**config.mk**
```make
export PLATFORM = ihp-sg13g2
export DESIGN_NAME = puzzle_move_unit
export DESIGN_NICKNAME = d
export VERILOG_FILES = /design/src/rtl/puzzle_move_unit.sv
export SDC_FILE = /design/constraint.sdc
export NUM_CORES = 1
export LEC_CHECK = 0
export ABC_AREA = 1
export BUFFER_PORTS_ARGS = -buffer_cell sg13g2_buf_2
export CORE_MARGIN = 24
export CORE_UTILIZATION = 39
export CTS_CLUSTER_DIAMETER = 80
export DETAILED_ROUTE_END_ITERATION = 8
export SLEW_MARGIN = 20
export SYNTH_ARGS = -nofsm -noshare
export SYNTH_HDL_FRONTEND = slang
export SYNTH_SLANG_ARGS = --single-unit
```
**constraint.sdc**
```tcl
create_clock -name clk -period 2.84 [get_ports clk]
set_clock_uncertainty 0.1 [all_clocks]
set_input_delay 0 -clock clk [delete_from_list [all_inputs] [get_ports clk]]
set_output_delay 0 -clock clk [all_outputs]
set_load 0.1 [all_outputs]
```
**src/rtl/puzzle_move_unit.sv**
```systemverilog
// puzzle_move_unit: move-execution stage of the 8-puzzle solver.
// Latches a board, goal and direction, scans the nine cells one per cycle
// for the blank, applies the move if legal, compares the result with the
// goal and holds the result until the consumer accepts it.
// Optional feature: define PUZZLE_MOVE_HISTORY_EN to reject a move that
// exactly undoes the previous legal move.
module puzzle_move_unit #(
    parameter int CNT_W = 16
) (
    input  logic             clk,
    input  logic             rst_n,
    input  logic             cmd_valid,
    output logic             cmd_ready,
    input  logic [1:0]       cmd_dir,
    input  logic [35:0]      board_in,
    input  logic [35:0]      goal_in,
    output logic             res_valid,
    input  logic             res_ready,
    output logic [35:0]      res_board,
    output logic             res_illegal,
    output logic             res_badboard,
    output logic             res_solved,
    output logic [CNT_W-1:0] move_count
);

    typedef enum logic [1:0] {S_IDLE, S_SCAN, S_MOVE, S_RESULT} state_t;

    state_t state_q, state_d;

    logic [35:0]      board_q, goal_q;
    logic [1:0]       dir_q;
    logic [3:0]       idx_q, pos_q;
    logic             bad_q;

    logic [35:0]      res_board_q, res_board_d;
    logic             res_illegal_q, res_illegal_d;
    logic             res_badboard_q, res_badboard_d;
    logic             res_solved_q, res_solved_d;
    logic [CNT_W-1:0] move_count_q, move_count_d;

    logic [3:0]       scan_cell;
    logic             legal;
    logic [3:0]       tgt;
    logic [1:0]       col;

`ifdef PUZZLE_MOVE_HISTORY_EN
    logic             hist_vld_q;
    logic [1:0]       hist_dir_q;
`endif

    // Cell i lives at bits [35-4i -: 4]; cell 0 is the most significant nibble.
    function automatic logic [3:0] cell_get(input logic [35:0] b, input logic [3:0] i);
        logic [35:0] sh;
        sh = b >> (4 * (8 - int'(i)));
        return sh[3:0];
    endfunction

    function automatic logic [35:0] cell_set(input logic [35:0] b, input logic [3:0] i,
                                             input logic [3:0] v);
        int amt;
        amt = 4 * (8 - int'(i));
        return (b & ~(36'hF << amt)) | ({32'd0, v} << amt);
    endfunction

    function automatic logic [1:0] col_of(input logic [3:0] p);
        case (p)
            4'd0, 4'd3, 4'd6: return 2'd0;
            4'd1, 4'd4, 4'd7: return 2'd1;
            default:          return 2'd2;
        endcase
    endfunction

    assign scan_cell = cell_get(board_q, idx_q);

    // State register; reset discards any in-flight command.
    always_ff @(posedge clk) begin
        if (!rst_n) state_q <= S_IDLE;
        else        state_q <= state_d;
    end

    // Next-state logic: scan stops at the first blank or after cell 8.
    always_comb begin
        state_d = state_q;
        case (state_q)
            S_IDLE:   if (cmd_valid) state_d = S_SCAN;
            S_SCAN:   if (scan_cell == 4'h0 || idx_q == 4'd8) state_d = S_MOVE;
            S_MOVE:   state_d = S_RESULT;
            S_RESULT: if (res_ready) state_d = S_IDLE;
            default:  state_d = S_IDLE;
        endcase
    end

    // Handshake outputs decoded from the state.
    always_comb begin
        cmd_ready = (state_q == S_IDLE);
        res_valid = (state_q == S_RESULT);
    end

    // Command latch and blank scan; these are reloaded on every acceptance.
    always_ff @(posedge clk) begin
        case (state_q)
            S_IDLE: begin
                if (cmd_valid) begin
                    board_q <= board_in;
                    goal_q  <= goal_in;
                    dir_q   <= cmd_dir;
                    idx_q   <= 4'd0;
                    bad_q   <= 1'b0;
                end
            end
            S_SCAN: begin
                if (scan_cell == 4'h0)   pos_q <= idx_q;
                else if (idx_q == 4'd8)  bad_q <= 1'b1;
                else                     idx_q <= idx_q + 4'd1;
            end
            default: ;
        endcase
    end

    // Move evaluation: legality, neighbour swap, goal compare, counter.
    always_comb begin
        col   = col_of(pos_q);
        legal = 1'b0;
        tgt   = pos_q;
        case (dir_q)
            2'b00: begin legal = (pos_q >= 4'd3); tgt = pos_q - 4'd3; end
            2'b01: begin legal = (pos_q <= 4'd5); tgt = pos_q + 4'd3; end
            2'b10: begin legal = (col != 2'd0);   tgt = pos_q - 4'd1; end
            default: begin legal = (col != 2'd2); tgt = pos_q + 4'd1; end
        endcase
        if (bad_q) legal = 1'b0;
`ifdef PUZZLE_MOVE_HISTORY_EN
        // Directions pair as 00/01 and 10/11, so the reverse flips bit 0.
        if (hist_vld_q && dir_q == {hist_dir_q[1], ~hist_dir_q[0]}) legal = 1'b0;
`endif
        res_board_d    = legal ? cell_set(cell_set(board_q, pos_q, cell_get(board_q, tgt)), tgt, 4'h0)
                               : board_q;
        res_solved_d   = (res_board_d == goal_q);
        res_illegal_d  = ~legal;
        res_badboard_d = bad_q;
        move_count_d   = (legal && move_count_q != '1) ? move_count_q + CNT_W'(1) : move_count_q;
    end

    // Result registers, loaded once in MOVE and held through RESULT.
    always_ff @(posedge clk) begin
        if (!rst_n) begin
            res_board_q    <= '0;
            res_illegal_q  <= 1'b0;
            res_badboard_q <= 1'b0;
            res_solved_q   <= 1'b0;
            move_count_q   <= '0;
`ifdef PUZZLE_MOVE_HISTORY_EN
            hist_vld_q     <= 1'b0;
            hist_dir_q     <= 2'b00;
`endif
        end else if (state_q == S_MOVE) begin
            res_board_q    <= res_board_d;
            res_illegal_q  <= res_illegal_d;
            res_badboard_q <= res_badboard_d;
            res_solved_q   <= res_solved_d;
            move_count_q   <= move_count_d;
`ifdef PUZZLE_MOVE_HISTORY_EN
            if (legal) begin
                hist_vld_q <= 1'b1;
                hist_dir_q <= dir_q;
            end
`endif
        end
    end

    assign res_board    = res_board_q;
    assign res_illegal  = res_illegal_q;
    assign res_badboard = res_badboard_q;
    assign res_solved   = res_solved_q;
    assign move_count   = move_count_q;

endmodule

```
==> results.md, run 1 <==
- Worst flop-to-flop path startpoint: pos_q[2]$_DFFE_PP_
- Final Hold Viols: 0
- GP Congestion: 0.5502
- Final Max Slew Viols: 0
- Crit path time final: 2.704 ns
- Routed Antenna Nets: 0
- Peak supply drop: about 28 mV
- Initial antenna violation count: 0
- First-pass GRT wire length: 61,110 µm
- Switching power: 3.756 mW
- Status: complete, but fails checks
- Non-filler cells in the finished layout: 1,616
- Synth warn: 1
- Via count: 8,834
- Simple-gate portion of the synthesized area: 31.57%
- R2R Setup Slk: 0.14 ns
- CTS Sinks: 140
- Worst setup startpoint: pos_q[2]$_DFFE_PP_
- Height of the chip: 246.9 µm
- Largest net degree at the start of global routing: 17
- # rows: 51
- FF/Latch Area: 6866 µm²
- Yosys cell types: 31
- Worst hold path class: in2reg
- Clock latency at the later pin of the worst-skew pair: 0.37 ns
- Critical path launch point type: flip-flop
- Overflow after GRT: 0
- Filler cell count: 2,249
- Critical path class: reg2reg
- CP Max Fanout: 7
- Via density: 5.467
- Worst-margin pin slew: 0.2836 ns
- Post-Syn Instances: 1,161
- Register area share after synthesis: 44.45%
- Arr. time, crit path: 2.84 ns
- Clock Tree Root: buf_8
- Total leakage power: 1213 nW
- Largest family of logic cells by synthesized area: simple AND/OR/NAND/NOR gates
- Count of input and output buffers: 134
- Pwr Density: 480.8 nW/µm²
- Ant diodes: 0
- CTS H-tree lvls: 5
- 1st-pass router iterations: 5
- Combinational share of power: approximately 42%
- Clock share of power: 24.2%
- Die Span X: between 200 and 250 µm
- Placed insts: 1,454
- Worst-path clk slew: 0.03 ns
- Worst hold slack: 0.07141 ns
- DRT iter0 DRCs: about 430
- Place WS: -0.03431 ns
- Commonest non-fill, non-tap cells in the layout: nand2_1, buf_2, tiehi
- Number of setup violations in the final report: 0
- Post-layout nets: roughly 1,700
- Wirelength, routed: slightly above 40,000 µm
- WL/cell: 24.94 µm
- Worst rel slew slack: 88.69%
- Most common cell after layout, fill and taps aside: nand2_1
- CTS max path bufs: 3
- Area of the multi-input gates: between 7000 and 8000 µm²
- TritonCTS clock tree: done
- Sequential Power Share: 34.4%
- Syn Area/Cell: 13.29 µm²
- Xor/xnor share of the synthesized area: 1.505%
- Mux cell area share after synthesis: 2.117%
- I/O pin count: 135
- Post-DP HPWL: 32,490 µm
- # DRC: 0
- Post-synthesis cell area: roughly 15,000 µm²
- Core ar.: 38,310 µm²
- Tapcells: 0
- Area grow syn2layout: 35.03%
- CP Capture Type: flip-flop
- Vias in the first global route: 9,056
- GR Util All Layers: approximately 8.6%
- Critical path required time: 2.98 ns
- Area of the die: between 60,000 and 70,000 µm²
- Switching part of the total: 37.50%
- Internal: 6.260 mW
- Starting Density: 40.28%
- Period utilisation layout: 95.21%
- Failing checks: fanout limit
- Count of state elements after synthesis: 140
- Maxcap violations: 0
- Compound-gate portion of the synthesized area: 12.32%
- Max-fanout violation count: 1
- Critical hold path startpoint: board_in[5]
- Max Fclk: 369.8 MHz
- Proportion of layout cells with a drive suffix above 1: 18.44%
- Worst setup margin: 0.1361 ns
- TritonCTS Buffers: 49
==> final cells by class <==
cell class / count / share of cell area, %
multi-input combinational: 839 / 35.43
sequential: 140 / 32.95
timing repair buffer: 302 / 15.60
clock buffer: 49 / 7.219
tie: 140 / 4.877
inverter: 134 / 3.605
clock inverter: 12 / 0.3135
==> final timing paths <==
| check | depth (start not counted) | end |
|---|---|---|
| worst min register to register | 2 | res_badboard$_SDFFE_PN0P_ |
| worst max-delay path | 25 | res_solved$_SDFFE_PN0P_ |
| worst max register to register | 25 | res_solved$_SDFFE_PN0P_ |
| worst min-delay path | 4 | board_q[5]$_DFFE_PP_ |
==> metal layers <==
layer	part of all wire [%]	GRT usage [%]	wire, µm	up-vias
Metal1	-	-	-	4577
Metal2	48	19.68	19450	3990
Metal3	47	14.97	18910	257
Metal4	4.7	0.3521	1888	10
Metal5	0.16	0	63	-
==> cell families (layout without fill, tap and decap cells) <==
kind of cell	count (synthesis)	after routing
simple gates	599	599
xor+xnor	16	16
buf+inv	181	497
other cells	1	140
mux	18	18
flops	140	140
compound gates	206	206
==> worst max-delay path, cell delays in order (launching register included) <==
cell and delay [ns]:
dfrbpq_1 0.19, buf_2 0.14, nor2_2 0.10, nand2_1 0.07
a21oi_1 0.10, nor2_2 0.12, inv_2 0.07, nor2_2 0.13
nand3_1 0.12, buf_4 0.11, nor2_1 0.07, a21oi_1 0.05
nand2_2 0.06, nand3_1 0.14, nand2_1 0.10, nand2_1 0.07
nand2_2 0.06, xnor2_1 0.21, nand2_1 0.10, nor2_2 0.09
nand2_2 0.07, nor2_2 0.04, nand2_1 0.06, nor2_2 0.05
nand3_1 0.08, a21oi_1 0.07
==> sequential cells by signal, summed over array words and instances, names as in the netlist <==
name / flops
bad_q: 1
board_q: 36
dir_q: 2
goal_q: 36
idx_q: 4
move_count: 16
pos_q: 4
res_badboard: 1
res_board: 36
res_illegal: 1
res_solved: 1
state_q: 2
==> synth_stat cells (all sizes together) <==
master,count,area [µm²]
nor2b,11,99.79
nor3,27,244.9
dfrbpq,140,6858
a21oi,138,1274
a22oi,2,21.70
nand4,12,130.6
tiehi,1,7.258
and2,6,54.43
nor4,3,32.66
and3,1,12.70
o21ai,64,580.6
nor2,156,1216
nand3,62,562.5
mux2,18,326.6
xnor2,15,217.7
a21o,2,25.40
nand2b,3,32.66
xor2,1,14.52
inv,134,747.5
nand2,318,2486
buf,47,484.4
==> repair_timing <==
action / CTS / global route
endpoints found under the hold margin: 87 / 0
setup buffers: 0 / 18
pin swaps: 0 / 18
setup endpoints to repair: 1 / 4
hold buffers: 83 / 0
resized for setup: 1 / 22
==> power groups by stage <==
stage               registers, mW  clock network [mW]  logic, mW
floorplan                    3.57                   0       2.53
CTS                          3.44                2.45       3.75
finish                       3.44                2.42       4.15
global route                 3.48                2.56       4.54
detailed placement           3.46                   0       3.64
global placement             3.45                   0       3.62
==> through the flow <==
| step | cell area (µm²) | power, mW | TNS (ns) | util [%] |
|---|---|---|---|---|
| 5_1_grt | 20830 | 10.58 | -0.02596 | 54.39 |
| 3_5_place_dp | 17660 | 7.103 | -0.03431 | 46.10 |
| 4_1_cts | 20590 | 9.640 | 0 | 53.75 |
| 2_1_floorplan | 16440 | 6.099 | 0 | - |
| 3_3_place_gp | 17660 | 7.076 | -0.02012 | 46.10 |
| 6_report | 20830 | 10.02 | 0 | 54.39 |
Power figures use the tool's default switching activity.
==> run 2: changes to the inputs <==
--- a/config.mk
+++ b/config.mk
@@ -6,5 +6,4 @@
 export NUM_CORES = 1
 export LEC_CHECK = 0
-export ABC_AREA = 1
 export BUFFER_PORTS_ARGS = -buffer_cell sg13g2_buf_2
 export CORE_MARGIN = 24
--- a/constraint.sdc
+++ b/constraint.sdc
@@ -3,3 +3,3 @@
 set_input_delay 0 -clock clk [delete_from_list [all_inputs] [get_ports clk]]
 set_output_delay 0 -clock clk [all_outputs]
-set_load 0.1 [all_outputs]
+set_load 0.02 [all_outputs]
==> run 2 against run 1 <==
Net effect: the flow still finishes with violations (fanout limit); sequential cell count stayed put; sequential power grew 12%; die area increased by 5.9%; first-iteration DRC count up 100%; core utilization is 2.0 points lower; largest cell class unchanged; combinational power up 4%; total power rose by 6.0%; fmax grew 1.1%; critical path depth shrank 12; final area up 3.8%.
==> results.md, run 2 <==
- Critical path launch point type: flip-flop (unchanged)
- Total leakage power: 1366 nW (was 1213 nW)
- Max Fclk: 373.7 MHz (was 369.8 MHz)
- Syn Area/Cell: 15.20 µm² (was 13.29 µm²)
- Post-synthesis cell area: 16,570 µm² (was 15,430 µm²)
- Largest family of logic cells by synthesized area: simple AND/OR/NAND/NOR gates (unchanged)
- Critical path required time: 3.00 ns (was 2.98 ns)
- Area of the die: 64,570 µm² (was 60,960 µm²)
- Vias in the first global route: 9,706 (was 9,056)
- Count of state elements after synthesis: 140 (unchanged)
- Clock Tree Root: buf_8 (unchanged)
- # DRC: 0 (unchanged)
- Initial antenna violation count: 0 (unchanged)
- Most common cell in the synthesized netlist: dfrbpq_1 (was nand2_1)
- Metal4 usage: 0.5938% (was 0.3521%)
- CP Max Fanout: 8 (was 7)
- Synth top area cells: dfrbpq_1, mux2_1, o21ai_1 (was dfrbpq_1, nand2_1, a21oi_1)
- CP Capture Type: flip-flop (unchanged)
- Worst setup startpoint: dir_q[0]$_DFFE_PP_ (was pos_q[2]$_DFFE_PP_)
- Routed Antenna Nets: 0 (unchanged)
- Post-layout nets: 1,601 (was 1,684)
- Peak supply drop: 34.90 mV (was 27.68 mV)
- Synth top area share: 41.40% (was 44.45%)
- Crit path to: res_solved$_SDFFE_PN0P_ (unchanged)
- Xor/xnor share of the synthesized area: 2.366% (was 1.505%)
- Status: complete, but fails checks (unchanged)
- Max-fanout violation count: 1 (unchanged)
- Post-layout instance area: 21,620 µm² (was 20,830 µm²)
- WL/cell: 32.51 µm (was 24.94 µm)
- Via count: 9,828 (was 8,834)
- GRT Metal3 Usage: 17.35% (was 14.97%)
- GP Congestion: 0.6028 (was 0.5502)
- Ant diodes: 0 (unchanged)
- Global route hottest layer: Metal2 (unchanged)
- CTS Sinks: 140 (unchanged)
- Worst R2R End: res_solved$_SDFFE_PN0P_ (unchanged)
- Ys flop type: dfrbpq_1 (unchanged)
- Post-DP HPWL: 39,250 µm (was 32,490 µm)
- Commonest non-fill, non-tap cells in the layout: buf_2, dfrbpq_1, tiehi (was nand2_1, buf_2, tiehi)
- Failing checks: fanout limit (unchanged)
- Synth warn: 1 (unchanged)
- Height of the chip: 254.1 µm (was 246.9 µm)
- TritonCTS Buffers: 49 (unchanged)
- R2R Setup Slk: 0.16 ns (was 0.14 ns)
- Final Hold Viols: 0 (unchanged)
- Number of setup violations in the final report: 0 (unchanged)
- Period utilisation layout: 94.22% (was 95.21%)
- 1st-pass router iterations: 5 (unchanged)
- Worst flop-to-flop path startpoint: dir_q[0]$_DFFE_PP_ (was pos_q[2]$_DFFE_PP_)
- RSZ-0062 raised after global routing: no
- Worst-margin pin slew: 0.4115 ns (was 0.2836 ns)
- Tapcells: 0 (unchanged)
- Starting Density: 40.16% (was 40.28%)
- Die Span X: 254.1 µm (was 246.9 µm)
- Post-Syn Instances: 1,090 (was 1,161)
- CTS H-tree lvls: 5 (unchanged)
- Worst hold slack: 0.06752 ns (was 0.07141 ns)
- Compound-gate portion of the synthesized area: 16.65% (was 12.32%)
- Filler cell count: 2,344 (was 2,249)
- Most common cell after layout, fill and taps aside: buf_2 (was nand2_1)
- Final Max Slew Viols: 0 (unchanged)
- Register area share after synthesis: 41.40% (was 44.45%)
- Cell Area, Placed: 18,680 µm² (was 17,660 µm²)
- Crit path time final: 2.676 ns (was 2.704 ns)
- Count of input and output buffers: 134 (unchanged)
- Worst hold path class: in2reg (unchanged)
- Critical path class: reg2reg (unchanged)
- Simple-gate portion of the synthesized area: 23.48% (was 31.57%)
- First-pass GRT wire length: 73,080 µm (was 61,110 µm)
- DRT iter0 DRCs: 871 (was 431)
- Clock latency at the later pin of the worst-skew pair: 0.38 ns (was 0.37 ns)
- Arr. time, crit path: 2.83 ns (was 2.84 ns)
- Yosys cell types: 40 (was 31)
- Proportion of layout cells with a drive suffix above 1: 13.70% (was 18.44%)
- TritonCTS clock tree: done (unchanged)
- Cell count of the worst reg-to-reg path: 13 (was 25)
- I/O pin count: 135 (unchanged)
- Mux cell area share after synthesis: 8.883% (was 2.117%)
- GR Util All Layers: 10.03% (was 8.633%)
- # rows: 53 (was 51)
- Metal2 track demand over resource: 22.56% (was 19.68%)
- List of most frequent post-synthesis cells: dfrbpq_1, o21ai_1, nor2_1, nand2_1, mux2_1 (was nand2_1, dfrbpq_1, a21oi_1, nor2_1, inv_1)
- Worst rel slew slack: 83.59% (was 88.69%)
- Pwr Density: 491.0 nW/µm² (was 480.8 nW/µm²)
- CTS max path bufs: 3 (unchanged)
- Overflow after GRT: 0 (unchanged)
- Via density: 6.411 (was 5.467)
- Post-synth top area cell: dfrbpq_1 (unchanged)
- Wirelength, routed: 49,840 µm (was 40,310 µm)
- Area grow syn2layout: 30.49% (was 35.03%)
- Maxcap violations: 0 (unchanged)
- Core ar.: 41,250 µm² (was 38,310 µm²)
- Largest net degree at the start of global routing: 17 (unchanged)
- Worst-path clk slew: 0.03 ns (about the same)
- Total negative setup slack: 0 ns (unchanged)
[run 2: logic make-up (layout without fill, tap and decap cells)]
| family | count (synthesis) | after routing |
|---|---|---|
| compound gates | 273 | 273 |
| buf+inv | 127 | 431 |
| xor+xnor | 27 | 27 |
| flops | 140 | 140 |
| mux | 80 | 80 |
| other cells | 1 | 140 |
| simple gates | 442 | 442 |
[run 2: where the power goes]
part / internal (mW) / switching (mW) / total [mW]
sequential: 3.36 / 0.499 / 3.85
combinational: 1.68 / 2.62 / 4.31
clock: 1.68 / 0.769 / 2.45
total: 6.72 / 3.89 / 10.6
[run 2: worst min-delay path by stage]
stage / from / end / cells after the start / slack [ns]
final: goal_in[2] / goal_q[2]$_DFFE_PP_ / 3 / 0.07
after global routing: goal_in[28] / goal_q[28]$_DFFE_PP_ / 3 / 0.03
after CTS: board_in[6] / board_q[6]$_DFFE_PP_ / 3 / 0.05
after detailed placement: res_ready / state_q[0]$_SDFFE_PN0P_ / 2 / 0.06
after global placement: res_ready / state_q[0]$_SDFFE_PN0P_ / 2 / 0.06
after floorplan: res_ready / state_q[0]$_SDFFE_PN0P_ / 1 / -0.02
[run 2: cell type report]
cell class	instances	area, µm²	share of cell area, %
Sequential cell	140	6858	31.72
Clock inverter	12	65.32	0.3021
Tie cell	140	1016	4.700
Inverter	36	201.4	0.9316
Clock buffer	49	1504	6.958
Timing Repair Buffer	334	3458	16.00
Multi-Input combinational cell	822	8515	39.39
[run 2: critical path, cell delays in order, from the launching register on]
cell and delay (ns):
dfrbpq_1 0.24, buf_2 0.15, buf_1 0.12, nand2b_1 0.15, a21oi_1 0.20, nand2_1 0.09, a221oi_1 0.36, nand2b_1 0.21
nor2_1 0.08, or4_1 0.22, nor4_2 0.15, nand4_1 0.18, or4_1 0.23, o21ai_1 0.09
[run 2: per-stage QoR]
step                      worst slack [ns]  power [mW]  std cells  util [%]
after global routing               0.02945       11.04       1533     52.40
after CTS                           0.1746       10.44       1532     52.38
after floorplan                     0.6825       6.628       1229         -
final                               0.1642       10.61       1533     52.40
after detailed placement            0.1799       7.871       1388     45.29
after global placement              0.1642       7.861       1388     45.29
[run 2: timing repair]
action                                 CTS  global route
setup endpoints to repair                0             1
hold buffers                            83             0
setup buffers                            0             1
endpoints found under the hold margin  106             0
gates resized for setup                  0             1
[run 2: routing by layer]
layer	vias to the layer above	wire length, µm
Metal4	39	3670
Metal3	538	23830
Metal1	4699	-
Metal2	4552	21920
Metal5	-	420
==> run 3: changes to the inputs <==
- PLACE_DENSITY: default -> 0.55
==> run 3 against run 2 <==
Net effect: fmax down 1.5%; critical path depth unchanged; non-clock buffer count grew 10; count of clock-buffer cells in the layout unchanged; the flow still finishes with violations (fanout limit); sequential power is essentially flat; clock power hardly changed.
==> results.md, run 3 (synthesis gave the netlist of run 2 again) <==
- Total negative setup slack: 0 ns (unchanged)
- TritonCTS Buffers: 49 (unchanged)
- Sequential Power Share: 36.4% (was 36.3%)
- CP Capture Type: flip-flop (unchanged)
- Count of input and output buffers: 134 (unchanged)
- Area grow syn2layout: 31.02% (was 30.49%)
- Worst flop-to-flop path startpoint: pos_q[1]$_DFFE_PP_ (was dir_q[0]$_DFFE_PP_)
- Arr. time, crit path: 2.87 ns (was 2.83 ns)
- Via count: 9,742 (was 9,828)
- I/O pin count: 135 (unchanged)
- R2R Setup Slk: 0.12 ns (was 0.16 ns)
- Critical path launch point type: flip-flop (unchanged)
- Core Util, Final: 52.61% (was 52.40%)
- Worst-margin pin slew: 0.4399 ns (was 0.4115 ns)
- Area of the multi-input gates: 8528 µm² (was 8515 µm²)
- Crit path time final: 2.715 ns (was 2.676 ns)
- First-pass GRT wire length: 73,900 µm (was 73,080 µm)
- Max-fanout violation count: 1 (unchanged)
- Starting Density: 40.16% (unchanged)
- # rows: 53 (unchanged)
- Maxcap violations: 0 (unchanged)
- Peak supply drop: 6.713 mV (was 34.90 mV)
- Number of setup violations in the final report: 0 (unchanged)
- Critical hold path startpoint: goal_in[26] (was goal_in[2])
- Status: complete, but fails checks (unchanged)
- FF/Latch Area: 6858 µm² (unchanged)
- Proportion of layout cells with a drive suffix above 1: 13.74% (was 13.70%)
- Core ar.: 41,250 µm² (unchanged)
- Internal: 6.723 mW (was 6.722 mW)
- Worst-path clk slew: 0.03 ns (about the same)
- DRT iter0 DRCs: 875 (was 871)
- Wirelength, routed: 51,100 µm (was 49,840 µm)
- Die Span X: 254.1 µm (unchanged)
- Clock share of power: 23.0% (was 23.1%)
- TritonCTS clock tree: done (unchanged)
- Pwr Density: 490.0 nW/µm² (was 491.0 nW/µm²)
- Hold Path End: goal_q[26]$_DFFE_PP_ (was goal_q[2]$_DFFE_PP_)
- CTS max path bufs: 3 (unchanged)
- Slowest stage cell, crit path: a221oi_1 (unchanged)
- WL/cell: 33.11 µm (was 32.51 µm)
- Hold Path Cell Cnt: 3 (unchanged)
- Switching part of the total: 36.78% (was 36.66%)
- Cell breakdown of the critical path: buf_1 -> buf_1 -> mux2_1 -> and2_1 -> a221oi_1 -> a221oi_1 -> a21oi_2 -> nand2_1 -> mux2_1 -> nor4_2 -> nand4_1 -> or4_1 -> o21ai_1 (was buf_2 -> buf_1 -> nand2b_1 -> a21oi_1 -> nand2_1 -> a221oi_1 -> nand2b_1 -> nor2_1 -> or4_1 -> nor4_2 -> nand4_1 -> or4_1 -> o21ai_1)
- Tapcells: 0 (unchanged)
- Overflow after GRT: 0 (unchanged)
- Post-layout nets: 1,611 (was 1,601)
- Most common cell after layout, fill and taps aside: buf_2 (unchanged)
- CP max stage delay: 0.27 ns (was 0.36 ns)
- Failing checks: fanout limit (unchanged)
- CTS Sinks: 140 (unchanged)
- CP Max Fanout: 8 (unchanged)
- Switching power: 3.912 mW (was 3.892 mW)
- Ant diodes: 0 (unchanged)
- Height of the chip: 254.1 µm (unchanged)
- Via density: 6.314 (was 6.411)
- Routed Antenna Nets: 0 (unchanged)
- Cell count of the worst reg-to-reg path: 13 (unchanged)
- 1st-pass router iterations: 5 (unchanged)
- Worst R2R End: res_solved$_SDFFE_PN0P_ (unchanged)
- Commonest non-fill, non-tap cells in the layout: buf_2, dfrbpq_1, tiehi (unchanged)
- Worst hold path class: in2reg (unchanged)
- Total leakage power: 1348 nW (was 1366 nW)
- CP top delay family: simple AND/OR/NAND/NOR gates (unchanged)
- Worst rel slew slack: 82.46% (was 83.59%)
- Final Max Slew Viols: 0 (unchanged)
- Area of the die: 64,570 µm² (unchanged)
- Vias in the first global route: 9,735 (was 9,706)
- Critical path class: reg2reg (unchanged)
- CTS H-tree lvls: 5 (unchanged)
- GR Util All Layers: 10.22% (was 10.03%)
- Worst Path Buf+Inv: 2 (unchanged)
- Clock Tree Root: buf_8 (unchanged)
- Critical path required time: 2.99 ns (was 3.00 ns)
- Initial antenna violation count: 0 (unchanged)
- Final Hold Viols: 0 (unchanged)
- Period utilisation layout: 95.61% (was 94.22%)
- Post-DP HPWL: 40,750 µm (was 39,250 µm)
- # DRC: 0 (unchanged)
- Largest net degree at the start of global routing: 17 (unchanged)
- Max Fclk: 368.3 MHz (was 373.7 MHz)
- RSZ-0062 raised after global routing: no (unchanged)
- Combinational share of power: 40.6% (about the same)
- GP Congestion: 0.5674 (was 0.6028)
- Filler cell count: 2,418 (was 2,344)
- Clock latency at the later pin of the worst-skew pair: 0.38 ns (about the same)
## run 3: changes by cell type in the layout (fill, tap and decap cells not counted)
cell,delta
and2_1,+1
and2_2,-1
buf_1,+10
buf_2,+1
buf_4,-1
buf_8,+1
dlygate4sd3_1,-1
nor2_1,-1
nor2_2,+1
nor4_1,-1
nor4_2,+1
## run 3: how the worst max path moves through the flow
stage	from	endpoint	slack [ns]	cells past startpoint
global route	dir_q[1]$_DFFE_PP_	res_solved$_SDFFE_PN0P_	0.009	12
detailed placement	pos_q[1]$_DFFE_PP_	res_solved$_SDFFE_PN0P_	0.15	13
global placement	dir_q[1]$_DFFE_PP_	res_solved$_SDFFE_PN0P_	0.12	12
CTS	dir_q[1]$_DFFE_PP_	res_solved$_SDFFE_PN0P_	0.14	12
finish	pos_q[1]$_DFFE_PP_	res_solved$_SDFFE_PN0P_	0.12	13
floorplan	dir_q[1]$_DFFE_PP_	res_solved$_SDFFE_PN0P_	0.68	13
## run 3: worst register-to-register path, stage by stage, from the launching register on
cell and delay [ns]:
dfrbpq_1 0.23, buf_1 0.18, buf_1 0.19, mux2_1 0.25
and2_1 0.10, a221oi_1 0.27, a221oi_1 0.10, a21oi_2 0.21
nand2_1 0.22, mux2_1 0.18, nor4_2 0.13, nand4_1 0.12
or4_1 0.23, o21ai_1 0.08
## run 3: cell type report
class | instances | share of cell area, %
clock buffer | 49 | 6.930
timing repair buffer | 344 | 16.28
sequential | 140 | 31.60
tie | 140 | 4.681
clock inverter | 12 | 0.3009
multi-input combinational | 822 | 39.29
inverter | 36 | 0.9279
## run 3: what timing repair did
item / in CTS / in global routing
setup endpoints to repair: 0 / 1
endpoints found under the hold margin: 97 / 0
setup buffers: 0 / 6
hold buffers: 82 / 0
resized for setup: 0 / 2
## run 3: stage by stage
stage | cells | area [µm²] | setup WS (ns) | hold WS (ns) | power (mW)
after global placement | 1394 | 18740 | 0.1248 | 0.06036 | 7.940
after global routing | 1543 | 21710 | 0.008616 | 0.03565 | 11.11
final | 1543 | 21710 | 0.1246 | 0.07478 | 10.64
after floorplan | 1229 | 17580 | 0.6825 | -0.01549 | 6.628
after detailed placement | 1394 | 18740 | 0.1528 | 0.06370 | 7.924
after CTS | 1537 | 21650 | 0.1373 | 0.03714 | 10.49
## run 3: power groups by stage
stage	clock network, mW	registers (mW)	logic, mW
after floorplan	0	3.62	3.01
after global placement	0	3.88	4.06
after detailed placement	0	3.88	4.04
after CTS	2.47	3.87	4.16
after global routing	2.57	3.93	4.61
final	2.45	3.87	4.32
## run 3: per-layer routing
| layer | vias to the layer above | GRT usage, % | routed length [µm] |
|---|---|---|---|
| Metal1 | 4713 | - | - |
| Metal2 | 4500 | 21.79 | 21740 |
| Metal3 | 484 | 18.60 | 25480 |
| Metal4 | 45 | 0.6873 | 3497 |
| Metal5 | - | 0.1013 | 379 |
